--- config.mk ---
export PLATFORM = asap7
export DESIGN_NAME = sa_driver
export DESIGN_NICKNAME = d
export VERILOG_FILES = /design/src/rtl/sa_pkg.sv /design/src/rtl/sa_piso.sv /design/src/rtl/sa_driver.sv
export SDC_FILE = /design/constraint.sdc
export NUM_CORES = 1
export LEC_CHECK = 0
export CAP_MARGIN = 10
export CORE_MARGIN = 1.2
export CORE_UTILIZATION = 27
export CORNER = TC
export DETAILED_ROUTE_END_ITERATION = 10
export DONT_BUFFER_PORTS = 1
export SLEW_MARGIN = 20
export SYNTH_ARGS = -nofsm -noshare
export SYNTH_HDL_FRONTEND = slang
export SYNTH_SLANG_ARGS = --single-unit
--- constraint.sdc ---
# times in ps, capacitances in fF
create_clock -name clk -period 200 [get_ports clk]
set_input_delay 60 -clock clk [delete_from_list [all_inputs] [get_ports clk]]
set_output_delay 60 -clock clk [all_outputs]
set_load 1 [all_outputs]
--- src/rtl/sa_pkg.sv ---
// Shared types and constants for the bit-serial adder driver.
// FSM encoding, phase lengths and the carry helper.
package sa_pkg;

    typedef enum logic [1:0] {
        IDLE  = 2'd0,
        CLEAR = 2'd1,
        SHIFT = 2'd2,
        DONE  = 2'd3
    } state_t;

    localparam int CLEAR_CYCLES = 1;
    localparam int DONE_CYCLES  = 1;

    function automatic logic maj(input logic x, input logic y, input logic z);
        return (x & y) | (x & z) | (y & z);
    endfunction

endpackage

--- src/rtl/sa_piso.sv ---
// Parallel-in / serial-out operand register, LSB first.
// Load has priority over shift; zeros fill from the MSB side.
module sa_piso #(
    parameter int WIDTH = 8
) (
    input  logic             clk,
    input  logic             reset,
    input  logic             load,
    input  logic             shift,
    input  logic [WIDTH-1:0] din,
    output logic             dout
);

    logic [WIDTH-1:0] q;

    always_ff @(posedge clk or negedge reset) begin
        if (!reset) begin
            q <= '0;
        end else if (load) begin
            q <= din;
        end else if (shift) begin
            q <= {1'b0, q[WIDTH-1:1]};
        end
    end

    assign dout = q[0];

endmodule

--- src/rtl/sa_driver.sv ---
// Drives a registered bit-serial adder and reassembles its sum.
// Serial outputs trail the FSM state by one registered cycle.
module sa_driver
    import sa_pkg::*;
#(
    parameter int WIDTH = 8
) (
    input  logic             clk,
    input  logic             reset,
    input  logic             start,
    input  logic [WIDTH-1:0] a_in,
    input  logic [WIDTH-1:0] b_in,
    input  logic             cin_in,
    output logic             busy,
    output logic             done,
    output logic [WIDTH-1:0] sum,
    output logic             cout,
    output logic             err,
    output logic             ser_clr,
    output logic             ser_a,
    output logic             ser_b,
    output logic             ser_cin,
    input  logic             ser_s
);

    localparam int KW = $clog2(WIDTH + 1);
    localparam logic [KW-1:0] K_LAST = KW'(WIDTH);
    localparam logic [KW-1:0] K_CLR  = KW'(CLEAR_CYCLES - 1);
    localparam logic [KW-1:0] K_DONE = KW'(DONE_CYCLES - 1);

    state_t state, state_n;
    logic [KW-1:0] k, k_n;
    logic accept, present;
    logic pa, pb;
    logic c, e_q, v1, v2;

    assign accept  = (state == IDLE) && start;
    assign present = (state == SHIFT) && (k < K_LAST);

    sa_piso #(.WIDTH(WIDTH)) u_piso_a (
        .clk   (clk),
        .reset (reset),
        .load  (accept),
        .shift (present),
        .din   (a_in),
        .dout  (pa)
    );

    sa_piso #(.WIDTH(WIDTH)) u_piso_b (
        .clk   (clk),
        .reset (reset),
        .load  (accept),
        .shift (present),
        .din   (b_in),
        .dout  (pb)
    );

    always_comb begin
        state_n = state;
        k_n     = k;
        unique case (state)
            IDLE: begin
                if (start) begin
                    state_n = CLEAR;
                    k_n     = '0;
                end
            end
            CLEAR: begin
                if (k == K_CLR) begin
                    state_n = SHIFT;
                    k_n     = '0;
                end else begin
                    k_n = k + 1'b1;
                end
            end
            SHIFT: begin
                if (k == K_LAST) begin
                    state_n = DONE;
                    k_n     = '0;
                end else begin
                    k_n = k + 1'b1;
                end
            end
            DONE: begin
                if (k == K_DONE) begin
                    state_n = IDLE;
                    k_n     = '0;
                end else begin
                    k_n = k + 1'b1;
                end
            end
            default: begin
                state_n = IDLE;
                k_n     = '0;
            end
        endcase
    end

    always_ff @(posedge clk or negedge reset) begin
        if (!reset) begin
            state <= IDLE;
            k     <= '0;
            busy  <= 1'b0;
        end else begin
            state <= state_n;
            k     <= k_n;
            busy  <= (state_n != IDLE);
        end
    end

    // v1 marks a presented bit, v2 marks the cycle its ser_s returns
    always_ff @(posedge clk or negedge reset) begin
        if (!reset) begin
            done    <= 1'b0;
            sum     <= '0;
            cout    <= 1'b0;
            err     <= 1'b0;
            ser_clr <= 1'b0;
            ser_a   <= 1'b0;
            ser_b   <= 1'b0;
            ser_cin <= 1'b0;
            c       <= 1'b0;
            e_q     <= 1'b0;
            v1      <= 1'b0;
            v2      <= 1'b0;
        end else begin
            ser_clr <= (state == CLEAR);
            ser_a   <= present ? pa : 1'b0;
            ser_b   <= present ? pb : 1'b0;
            v1      <= present;
            v2      <= v1;
            done    <= (state == DONE);
            if (accept) begin
                sum     <= '0;
                cout    <= 1'b0;
                err     <= 1'b0;
                ser_cin <= cin_in;
            end
            if (state == CLEAR) begin
                c <= ser_cin;
            end else if (v1) begin
                c   <= maj(ser_a, ser_b, c);
                e_q <= ser_a ^ ser_b ^ c;
            end
            if (v2) begin
                sum <= {ser_s, sum[WIDTH-1:1]};
                if (ser_s != e_q) begin
                    err <= 1'b1;
                end
            end
            if (state == DONE) begin
                cout <= c;
            end
        end
    end

endmodule

Yosys cells after proc, flatten, opt, wreduce, memory -nomap -nowiden
Cells that the tools add are included.
{"block": "totals", "regBits": 42, "inputBits": 21, "output_inout_bits": 16, "word_cells": 68}
{"block": "classes", "addsub": 1, "order_cmp": 1, "n_eq_ne": 6, "muxes": 24, "bitwise_logic": 8, "n_reduce_logical": 11}
{"cell": "2-to-1 mux 8 bit", "count": 6}
{"cell": "2-to-1 mux 4 bit", "count": 3}
{"cell": "case mux 4 bit (3 select lines)", "count": 1}
{"cell": "nonzero test 2 bit", "count": 5}
{"cell": "2-to-1 mux 1 bit", "count": 9}
{"cell": "2-to-1 mux 2 bit", "count": 4}
{"cell": "case mux 2 bit (4 select lines)", "count": 1}
{"cell": "adder 4 x 1 -> 4 bit, second input constant", "count": 1}
{"cell": "equality test 2 bit, second input constant", "count": 2}
{"cell": "equality test 4 bit, second input constant", "count": 1}
{"cell": "zero test 4 bit", "count": 1}
{"cell": "< comparator 4 bit, second input constant", "count": 1}
{"cell": "bitwise AND 1 bit", "count": 3}
{"cell": "equality test 2 x 1 -> 1 bit, second input constant", "count": 1}
{"cell": "logical AND 1 bit", "count": 2}
{"cell": "zero test 2 bit", "count": 1}
{"cell": "inequality test 2 bit, second input constant", "count": 1}
{"cell": "OR 1 bit", "count": 2}
{"cell": "AND reduction 2 bit", "count": 1}
{"cell": "OR reduction 2 bit", "count": 1}
{"cell": "bitwise XOR 1 bit", "count": 2}
{"cell": "inequality test 1 bit", "count": 1}
{"cell": "NOT 1 bit", "count": 1}

Longest topological paths before layout
Gate-level depths: netlist of the first run.
{"block": "depth", "ltp_word": 5, "ltp_mapped": 7, "mapped_depth_nobuf": 5}

Cells and area by module
From an unflattened synthesis of the first run, not the netlist that was laid out.
{"block": "hier_totals", "hier_cells": 202, "area_unflattened_um2": 30.822}
{"module": "sa_driver", "n_inst": 1, "cells_per_inst": 118, "area_per_inst_um2": 18.546, "seq_area_each_um2": 9.856}
{"module": "sa_piso", "n_inst": 2, "cells_per_inst": 42, "area_per_inst_um2": 6.138, "seq_area_each_um2": 3.033}

Worst setup path after synthesis of the first run
No wires, ideal clock.
{"block": "synth_path", "path_kind": "register to register", "startpoint": "register state[1]", "endpoint": "register u_piso_b.q[2]", "setup_time_ps": 18.8, "arrival_time_ps": 201.8, "t_required_ps": 181.2, "slack_ps": -20.6, "stages_incl_launch_ff": 6, "n_path_buf": 2, "period_less_slack_ps": 220.6, "path_cell_list": "DFFASRHQNx1 > BUFx6f > NAND3x2 > OA31x2 > BUFx3 > OA21x2"}
{"block": "synth_via", "elab_chain_cells": 3, "elab_cells_between_ends": 6, "cone_classes": "1 x eq/ne; 1 x mux; 4 x reduce/logical"}
{"item": "start, declared", "line_no": "sa_driver.sv:31", "rtl": "state_t state, state_n;"}
{"item": "start signal, assigned", "line_no": "sa_driver.sv:105", "rtl": "state <= state_n;"}
{"item": "equality test 2 bit / zero test 2 bit (equally long branches)", "line_no": "sa_driver.sv:38, sa_driver.sv:37"}
{"item": "logical AND 1 bit, on equally long branches", "line_no": "sa_driver.sv:38, sa_driver.sv:37"}
{"item": "nonzero test 2 bit (no source line) / 2-to-1 mux 8 bit (equally long branches)"}
{"item": "end signal, assigned", "line_no": "sa_piso.sv:20", "rtl": "q <= din;"}
{"item": "end signal, assigned", "line_no": "sa_piso.sv:22", "rtl": "q <= {1'b0, q[WIDTH-1:1]};"}
{"item": "end, declared", "line_no": "sa_piso.sv:14", "rtl": "logic [WIDTH-1:0] q;"}
Several ways; a longest one is shown, not always the timed one.
A chain may end at the register's enable or synchronous reset.

Worst setup path after layout of the first run
{"block": "layout_path", "startpoint": "register state[1]", "endpoint": "register u_piso_b.q[1]"}
The elaborated chain is that of the path after synthesis.

==> key figures, run 1 <==
Critical path
  – CP top delay family: flip-flops
  – CP startpoint kind: flop
  – Crit path buffers/inverters: 2
  – Worst Path Max Fanout: 9
  – Reg-to-reg slack, setup: -29 ps
  – Crit path capture: u_piso_b.q[1]$_DFFE_PN0P_
  – Slowest CP cell: DFFASRHQNx1
  – Worst r2r dst: u_piso_b.q[1]$_DFFE_PN0P_
  – Worst Path Arrival: ~270 ps
  – R2R Path Start: state[1]$_DFF_PN0_
  – CP Capture Type: flop
  – Crit path kind: flop to flop
  – Critical path, cell by cell: BUFx3, NAND3x2, OA31x2, BUFx3, OA21x2
  – Stages on the worst setup path: 5
  – Max incr delay on CP: 72 ps
  – Crit path from: state[1]$_DFF_PN0_
  – R2r worst-path depth: 5
  – Crit path required time: between 200 and 250 ps
  – CP most frequent cell: BUFx3

GRT
  – GRT Util Overall: under 10%
  – First-pass GRT wire length: a little under 900 µm
  – Vias in the first global route: between 1,500 and 2,000
  – GRT overflow: 0
  – Largest net degree at the start of global routing: 43

Route
  – Post-DR vias/cell: 5.46
  – Avg WL per Cell: approximately 1.6 µm
  – Drt pass-1 iters: 4
  – Via Count: a little under 2,000
  – DRT iter0 DRCs: 38
  – DRT Wirelength: between 500 and 600 µm
  – Antenna viol nets, final: 0
  – Residual DRC: 0

Clock network
  – CTS tree: built
  – H-tree levels: 2
  – Clock root cell: BUFx2
  – Clock buffer depth: 2
  – CTS buffer count: 5
  – CTS sink cnt: 42
  – Clk slew on worst S/H paths: 46 ps
  – Worst skew pair latency: between 50 and 60 ps

Pwr
  – Comb pwr share: around 56%
  – Max IR drop VDD: slightly above 8000 µV
  – Overall power: roughly 0.0014 W
  – Clock Power Share: 9.3%
  – Part of the power in registers: between 30% and 40%
  – Power Internal: between 0.0008 and 0.0009 W
  – Switch share: 37.7%
  – P per Cell Area: approximately 36,000 nW/µm²
  – Psw: between 0.0005 and 0.0006 W
  – P_leak: ~26 nW

Synthesis
  – Post-synthesis sequential element count: 42
  – Seq/Total Area, Yosys: approximately 53%
  – Synthesized area: 30.2 µm²
  – Synth unique cells: 25
  – YS warnings: 1
  – Async SR Flop Fraction: 100%
  – Syn_area_per_cell: about 0.15 µm²
  – Most used DFF post-synth: DFFASRHQNx1
  – Mapped Cells: around 200

STA
  – Max-slew violations: 0
  – Max Fclk: approximately 4.4 GHz
  – Final setup violation count: around 40
  – Worst clock skew: 6.99 ps
  – RSZ-0062 raised after global routing: true
  – Final hold vios: 0
  – Final Cycle Share: 115%
  – Slew HR: roughly 40%
  – Slew @ Worst Pin: roughly 190 ps
  – Min cycle time layout: roughly 230 ps
  – Setup ws final: -29.3 ps

Place
  – Final Wtd Congestion: approximately 0.54
  – Post-Place Setup Slack: -21.0 ps
  – HPWL Detailed: roughly 400 µm
  – Port bufs: 0

Floorplanning
  – IO Pins: 37
  – Effective utilization at floorplan: approximately 28%
  – Die height: roughly 13 µm
  – Row Count: 38
  – Die area: about 170 µm²
  – Core area: 108 µm²
  – Die Width: 13.0 µm

Final layout
  – P&R area growth vs syn: 28.0%
  – Ratio of cells with drive above 1 in the final layout: approximately 37%
  – Fin nets: 300
  – Most frequent cells in the layout: DFFASRHQNx1 (42), TIEHIx1 (42), AO21x1 (26)
  – Ant. Diodes: 0

Flow run
  – Max Cap Viol: 0

Worst hold path
  – Hold_sp: start
  – Hold WC Path Type: input port to flop

Outcome
  – Outcome: complete, but fails checks
  – Violated checks: negative setup slack
==> power by group through the flow <==
stage	Sequential, W	Combinational [W]	Clock (W)
2_1_floorplan	0.000472	0.000590	0
3_5_place_dp	0.000480	0.000681	0
3_3_place_gp	0.000481	0.000673	0
6_report	0.000476	0.000784	0.000129
5_1_grt	0.000484	0.000828	0.000142
4_1_cts	0.000476	0.000732	0.000133
==> worst min path at each step <==
stage                                  end  slack, ps  depth (start not counted)
after floorplan             busy$_DFF_PN0_         39                          0
after global placement    k[0]$_DFFE_PN0P_         40                          0
after detailed placement  k[0]$_DFFE_PN0P_         40                          0
after CTS                   busy$_DFF_PN0_          5                          2
after global routing        busy$_DFF_PN0_          6                          2
final                       busy$_DFF_PN0_          7                          2
==> per-layer routing <==
| layer | vias to the layer above | wire, µm | GRT usage, % |
|---|---|---|---|
| M1 | 749 | - | - |
| M2 | 1080 | 237 | 9.62 |
| M3 | 88 | 264 | 7.68 |
| M4 | 21 | 53 | 1.98 |
| M5 | 0 | 19 | 1.25 |
| M6 | 0 | 0 | 0 |
| M7 | - | 0 | 0 |
==> what timing repair did <==
action / CTS / global route
gates cloned: 2 / 2
setup buffers: 4 / 8
hold buffers: 4 / 0
hold endpoints to repair: 45 / 0
pin swaps: 1 / 7
resized for setup: 23 / 10
endpoints found under the setup margin: 47 / 54
==> per-stage QoR <==
step | setup TNS, ps | utilization (%) | hold slack, ps | cell area (µm²) | std cells
floorplan | -262 | - | 38.8 | 32.1 | 239
global placement | -351 | 32.6 | 40.3 | 35.2 | 327
detailed placement | -459 | 32.6 | 40.1 | 35.2 | 327
CTS | -741 | 34.6 | 5.15 | 37.4 | 345
global route | -964 | 35.8 | 6.21 | 38.7 | 355
finish | -648 | 35.8 | 7.27 | 38.7 | 355
==> cell type report <==
| type | instances | area, µm² |
|---|---|---|
| clock buffer | 5 | 0.365 |
| clock inverter | 3 | 0.496 |
| fill | 532 | 69.4 |
| inverter | 28 | 1.43 |
| multi-input combinational | 117 | 12.1 |
| sequential | 42 | 15.9 |
| tap | 76 | 2.22 |
| tie | 42 | 1.84 |
| timing repair buffer | 42 | 4.27 |
==> synthesized netlist by cell type (2+ instances only) <==
cell type | instances | area (µm²)
AND2x2 | 6 | 0.525
AND3x1 | 11 | 0.962
AO21x1 | 26 | 2.27
AO22x1 | 2 | 0.262
AO22x2 | 2 | 0.292
AOI21x1 | 2 | 0.233
BUFx2 | 2 | 0.146
BUFx3 | 3 | 0.262
BUFx6f | 4 | 0.583
DFFASRHQNx1 | 42 | 15.9
INVx1 | 28 | 1.22
NAND2x1 | 18 | 1.57
NOR2x1 | 17 | 1.49
OA211x2 | 2 | 0.233
OA21x2 | 19 | 1.94
OR3x1 | 2 | 0.175
XNOR2x2 | 4 | 0.642
==> kinds of logic after synthesis <==
logic type,share of synthesized area [%]
adders and majority gates,0.676
xor gates and xnor gates,2.65
DFF,52.7
AOI/OAI and AO/OA,19.0
buffers and inverters,8.20
and+or+nand+nor,16.6
other,0.145
==> registers in the layout, summed over array words and instances, names as in the netlist, 2 cells and up <==
signal      flops
sum             8
u_piso_a.q      8
state           2
u_piso_b.q      8
k               4
No activity file was read; power rests on OpenSTA's default activity.
==> inputs of run 2 (changes only) <==
- SYNTH_HIERARCHICAL: not set -> 1
- SYNTH_MINIMUM_KEEP_SIZE: not set -> 0
==> key figures, run 2 <==
Clock network
  – Clock root cell: BUFx4
  – Clock buffer depth: 2
  – CTS tree: built
  – CTS buffer count: 5
  – Clk slew on worst S/H paths: ~24 ps
  – Worst skew pair latency: 56 ps
  – CTS sink cnt: 42
  – H-tree levels: 2

GRT
  – Largest net degree at the start of global routing: 43
  – Vias in the first global route: between 2,000 and 2,500
  – Grt M3 use: between 8 and 9%
  – M4 usage: under 10%
  – First-pass GRT wire length: between 900 and 1000 µm
  – GRT busiest layer: M2
  – GRT Util Overall: about 4.6%
  – GRT overflow: 0
  – M2 Use GR: between 9 and 10%

Route
  – DRT iter0 DRCs: 74
  – Avg WL per Cell: between 1.5 and 2 µm
  – Drt pass-1 iters: 4
  – Antenna viol nets, final: 0
  – Via Count: 2,061
  – DRT Wirelength: 599 µm
  – Post-DR vias/cell: ~5.7
  – Residual DRC: 0

STA
  – Slew HR: 40.9%
  – Setup TNS: -724 ps
  – Slew @ Worst Pin: about 190 ps
  – Worst clock skew: 3.78 ps
  – Final setup violation count: 38
  – Max-slew violations: 0
  – Min cycle time layout: roughly 230 ps
  – RSZ-0062 raised after global routing: true
  – Final Cycle Share: 113%
  – Hold Slack: between 3 and 4 ps
  – Final hold vios: 0
  – Setup ws final: -26.1 ps
  – Max Fclk: between 4 and 5 GHz

Synthesis
  – Largest area contributor in the netlist: DFFASRHQNx1
  – Most used DFF post-synth: DFFASRHQNx1
  – Synth unique cells: 28
  – Post-synthesis sequential element count: 42
  – Seq/Total Area, Yosys: between 50% and 60%
  – Synth cell count leaders: DFFASRHQNx1 (42), INVx1 (37), NAND2x1 (18), AO21x1 (17), OA211x2 (16)
  – Syn_area_per_cell: 0.153 µm²
  – YS warnings: 34
  – Area share of the largest cell type after synthesis: 51.7%
  – Synthesized area: around 31 µm²
  – Mapped Cells: roughly 200
  – Dominant cells by area after synthesis: DFFASRHQNx1 (52%), OA211x2 (6.1%), INVx1 (5.3%)
  – Async SR Flop Fraction: between 90% and 100%
  – Count leader, synth: DFFASRHQNx1

Place
  – Post-Place Setup Slack: -33.1 ps
  – HPWL Detailed: ~420 µm
  – Port bufs: 0
  – Final Wtd Congestion: ~0.57
  – Area after DPL: about 36 µm²

Final layout
  – P&R area growth vs syn: 26.4%
  – Fin nets: around 300
  – Most frequent cells in the layout: DFFASRHQNx1 (42), TIEHIx1 (42), BUFx3 (38)
  – Ratio of cells with drive above 1 in the final layout: 35.7%
  – Biggest regs: sum (8), u_piso_a/q (8), u_piso_b/q (8)
  – Ant. Diodes: 0
  – Design Area, Final: around 39 µm²
  – # fillers: ~560

Critical path
  – Crit path from: state[1]$_DFF_PN0_
  – Worst Path Arrival: roughly 270 ps
  – Crit path kind: flop to flop
  – Max incr delay on CP: between 70 and 80 ps
  – Worst Path Max Fanout: 7
  – CP Capture Type: flop
  – Slowest CP cell: DFFASRHQNx1
  – CP startpoint kind: flop
  – Reg-to-reg slack, setup: -26 ps
  – R2r worst-path depth: 5
  – R2R Path Start: state[1]$_DFF_PN0_
  – Crit path required time: around 240 ps
  – Crit path capture: sum[6]$_DFFE_PN0P_
  – Worst r2r dst: sum[6]$_DFFE_PN0P_
  – Critical path, cell by cell: BUFx3, AND3x4, BUFx6f, OR3x1, OAI21x1

Floorplanning
  – IO Pins: 37
  – Effective utilization at floorplan: between 20% and 30%
  – Die height: 13.1 µm
  – Core area: 112 µm²
  – Die area: ~170 µm²
  – Row Count: 39
  – Die Width: 13.1 µm

Pwr
  – P per Cell Area: 37,200 nW/µm²
  – Overall power: about 0.0014 W
  – Max IR drop VDD: 9650 µV
  – P_leak: between 20 and 30 nW

Worst hold path
  – Hold WC Path Type: input port to flop

Flow run
  – Max Cap Viol: 0

Outcome
  – Outcome: complete, but fails checks
  – Violated checks: negative setup slack
## run 2: how the worst min path moves through the flow
stage / startpoint / endpoint / slack [ps] / depth (start not counted)
floorplan: reset / busy$_DFF_PN0_ / 39 / 0
global placement: reset / sum[0]$_DFFE_PN0P_ / 40 / 0
detailed placement: reset / k[1]$_DFFE_PN0P_ / 40 / 0
CTS: a_in[1] / u_piso_a/q[1]$_DFFE_PN0P_ / 2 / 1
global route: a_in[5] / u_piso_a/q[5]$_DFFE_PN0P_ / 1 / 1
finish: a_in[5] / u_piso_a/q[5]$_DFFE_PN0P_ / 4 / 1
## run 2: through the flow
stage	cells	util, %
floorplan	241	-
global placement	333	31.7
detailed placement	333	31.7
CTS	360	34.3
global route	364	34.8
finish	364	34.8
## run 2: logic make-up (layout without fill, tap and decap cells)
group / count (synthesis) / after routing / synth area share [%]
AND/OR/NAND/NOR: 43 / 44 / 13.3
flip-flops: 42 / 42 / 51.7
adder cells (fa/ha/maj): 1 / 1 / 0.662
buffers and inverters: 49 / 93 / 10.7
XOR/XNOR: 3 / 3 / 1.61
other: 3 / 42 / 0.426
AO/OA/AOI/OAI: 61 / 61 / 21.6
## run 2: critical path, delay by kind of cell, from the launching register on
family                 cells  cell delay (ps)
and+or+nand+nor            2               66
AOI/OAI and AO/OA          1                9
DFF                        1               78
buffers and inverters      2               55
## run 2: where the power goes
part,leakage (nW),internal [W],switching (W)
clock,0.912,0.0000642,0.0000775
combinational,18.8,0.000450,0.000352
sequential,7.14,0.000417,0.0000883
## run 2: layout make-up
class / instances / area [µm²] / area share (%)
Clock buffer: 6 / 0.685 / 1.76
Timing Repair Buffer: 45 / 4.27 / 11.0
Inverter: 41 / 2.01 / 5.16
Multi-Input combinational cell: 109 / 11.9 / 30.5
Clock inverter: 1 / 0.0729 / 0.187
Tie cell: 42 / 1.84 / 4.71
Sequential cell: 42 / 15.9 / 40.9
Tap cell: 78 / 2.27 / 5.84
## run 2: timing repair
action / 4_1_cts / 5_1_grt
hold buffers: 1 / 0
setup buffers: 18 / 4
gates cloned: 1 / 0
pin swaps: 4 / 6
setup endpoints to repair: 46 / 49
resized for setup: 13 / 6
endpoints found under the hold margin: 42 / 0
## run 2: metal layers
| metal | part of all wire (%) | routed length (µm) | up-vias |
|---|---|---|---|
| M2 | 37 | 221 | 1136 |
| M3 | 47 | 279 | 113 |
| M6 | 0 | 0 | 0 |
| M7 | 0 | 0 | - |
| M5 | 7.0 | 42 | 0 |
| M1 | - | - | 775 |
| M4 | 9.3 | 56 | 37 |
==> inputs of run 3 (changes only) <==
- CELL_PAD_IN_SITES_DETAIL_PLACEMENT: not set -> 0
- CELL_PAD_IN_SITES_GLOBAL_PLACEMENT: not set -> 1
- PLACE_DENSITY_LB_ADDON: not set -> 0.1
==> key figures, run 3 (synthesized netlist as in run 2, its figures left out) <==
Outcome
  – Outcome: complete, but fails checks
  – Violated checks: negative setup slack

Pwr
  – P_leak: about 28 nW
  – P per Cell Area: 37,500 nW/µm²
  – Comb pwr share: between 50% and 60%
  – Power Internal: between 0.0009 and 0.001 W
  – Clock Power Share: a little under an eighth
  – Max IR drop VDD: between 9000 and 10,000 µV
  – Overall power: around 0.0015 W
  – Part of the power in registers: between 30% and 40%
  – Switch share: roughly a third
  – Psw: about 0.00053 W

GRT
  – GRT Util Overall: roughly 4.6%
  – GRT overflow: 0
  – Largest net degree at the start of global routing: 43
  – Vias in the first global route: approximately 1,900
  – First-pass GRT wire length: 966 µm

Critical path
  – CP startpoint kind: flop
  – Crit path kind: flop to flop
  – Worst Path Arrival: approximately 260 ps
  – Worst Path Max Fanout: 7
  – R2R Path Start: state[1]$_DFF_PN0_
  – Crit path from: state[1]$_DFF_PN0_
  – Critical path, cell by cell: BUFx3, AND3x4, BUFx4f, OR3x1, OAI21x1
  – Slowest CP cell: DFFASRHQNx1
  – Crit path required time: between 200 and 250 ps
  – Max incr delay on CP: ~80 ps
  – CP Capture Type: flop
  – Reg-to-reg slack, setup: -25 ps

Route
  – Post-DR vias/cell: ~5.4
  – Residual DRC: 0
  – Via Count: ~2,000
  – Drt pass-1 iters: 4
  – Avg WL per Cell: ~1.7 µm
  – Antenna viol nets, final: 0
  – DRT iter0 DRCs: just under 70
  – DRT Wirelength: 626 µm

STA
  – Max-slew violations: 0
  – Final hold vios: 0
  – Max Fclk: 4.43 GHz
  – RSZ-0062 raised after global routing: true
  – Slew HR: a little over two fifths
  – Min cycle time layout: approximately 230 ps
  – Worst clock skew: 3.83 ps
  – Setup ws final: -25.5 ps
  – Slew @ Worst Pin: approximately 190 ps
  – Final setup violation count: 39
  – Final Cycle Share: 113%

Clock network
  – Worst skew pair latency: roughly 57 ps
  – Clk slew on worst S/H paths: around 26 ps
  – Clock root cell: BUFx4
  – H-tree levels: 2
  – CTS tree: built
  – CTS buffer count: 5
  – CTS sink cnt: 42
  – Clock buffer depth: 2

Place
  – Port bufs: 0
  – HPWL Detailed: just over 400 µm
  – Dpl cells: 334
  – Final Wtd Congestion: 0.523

Floorplanning
  – Die area: 171 µm²
  – Core area: around 110 µm²
  – Row Count: 39
  – Die height: about 13 µm
  – Effective utilization at floorplan: between 20 and 30%
  – Die Width: ~13 µm
  – IO Pins: 37

Flow run
  – Max Cap Viol: 0

Worst hold path
  – Hold WC Path Type: input port to flop
  – Hold_sp: b_in[5]

Final layout
  – Fin nets: about 320
  – P&R area growth vs syn: 29.9%
  – Ant. Diodes: 0
  – Ratio of cells with drive above 1 in the final layout: 38.0%
  – Biggest regs: sum (8), u_piso_a/q (8), u_piso_b/q (8)
  – # fillers: 600
  – Most frequent cells in the layout: DFFASRHQNx1 (42), TIEHIx1 (42), BUFx3 (38)
  – Final cell count without fillers: ~380
## run 3: changes by cell type in the layout (fill, tap and decap cells not counted), sizes merged
cell and delta:
BUF +11
## run 3: layout make-up
type | instances | area (µm²) | share of cell area, %
tap | 78 | 2.27 | 5.68
clock buffer | 7 | 0.919 | 2.29
multi-input combinational | 109 | 11.9 | 29.7
sequential | 42 | 15.9 | 39.8
clock inverter | 1 | 0.0729 | 0.182
inverter | 41 | 2.01 | 5.02
tie | 42 | 1.84 | 4.59
timing repair buffer | 55 | 5.12 | 12.8
## run 3: stage by stage
| stage | util [%] | setup TNS [ps] | setup WS, ps | hold WS (ps) | area, µm² |
|---|---|---|---|---|---|
| floorplan | - | -409 | -36.9 | 38.8 | 32.7 |
| global placement | 31.8 | -556 | -31.3 | 40.2 | 35.6 |
| detailed placement | 31.8 | -649 | -35.0 | 40.3 | 35.6 |
| CTS | 34.2 | -684 | -25.3 | 0.0469 | 38.3 |
| global route | 35.8 | -950 | -31.6 | 0.265 | 40.1 |
| finish | 35.8 | -663 | -25.5 | 3.02 | 40.1 |
## run 3: per-layer routing
layer / part of all wire, % / track usage [%] / routed length, µm
M2: 40 / 9.59 / 253
M3: 46 / 8.59 / 290
M4: 8.3 / 2.60 / 52
M5: 4.8 / 1.87 / 30
M6: 0 / 0 / 0
M7: 0 / 0 / 0
## run 3: repair_timing
action	4_1_cts	5_1_grt
hold endpoints to repair	42	8
cloned	1	0
endpoints found under the setup margin	43	49
hold buffers	1	8
pin swaps	2	9
resized for setup	12	8
setup buffers	13	10
## run 3: critical path: cells and delay by family (launching register included)
kind | cells | cell delay (ps)
compound gates | 1 | 9
flops | 1 | 78
simple gates | 2 | 67
buf+inv | 2 | 53
## run 3: worst paths after layout
check	cells after the start	end
max	5	cout$_DFFE_PN0P_
max in group asynchronous	1	u_piso_b/q[2]$_DFFE_PN0P_
min reg2reg	1	v2$_DFF_PN0_
min	1	u_piso_b/q[5]$_DFFE_PN0P_
max reg2reg	5	cout$_DFFE_PN0P_
min in group asynchronous	1	v2$_DFF_PN0_
## run 3: power by group through the flow
stage,Sequential (W),Clock [W],Combinational [W]
after floorplan,0.000509,0,0.000620
after global placement,0.000519,0,0.000683
after detailed placement,0.000518,0,0.000682
after CTS,0.000507,0.000180,0.000776
after global routing,0.000512,0.000186,0.000872
final,0.000505,0.000174,0.000825
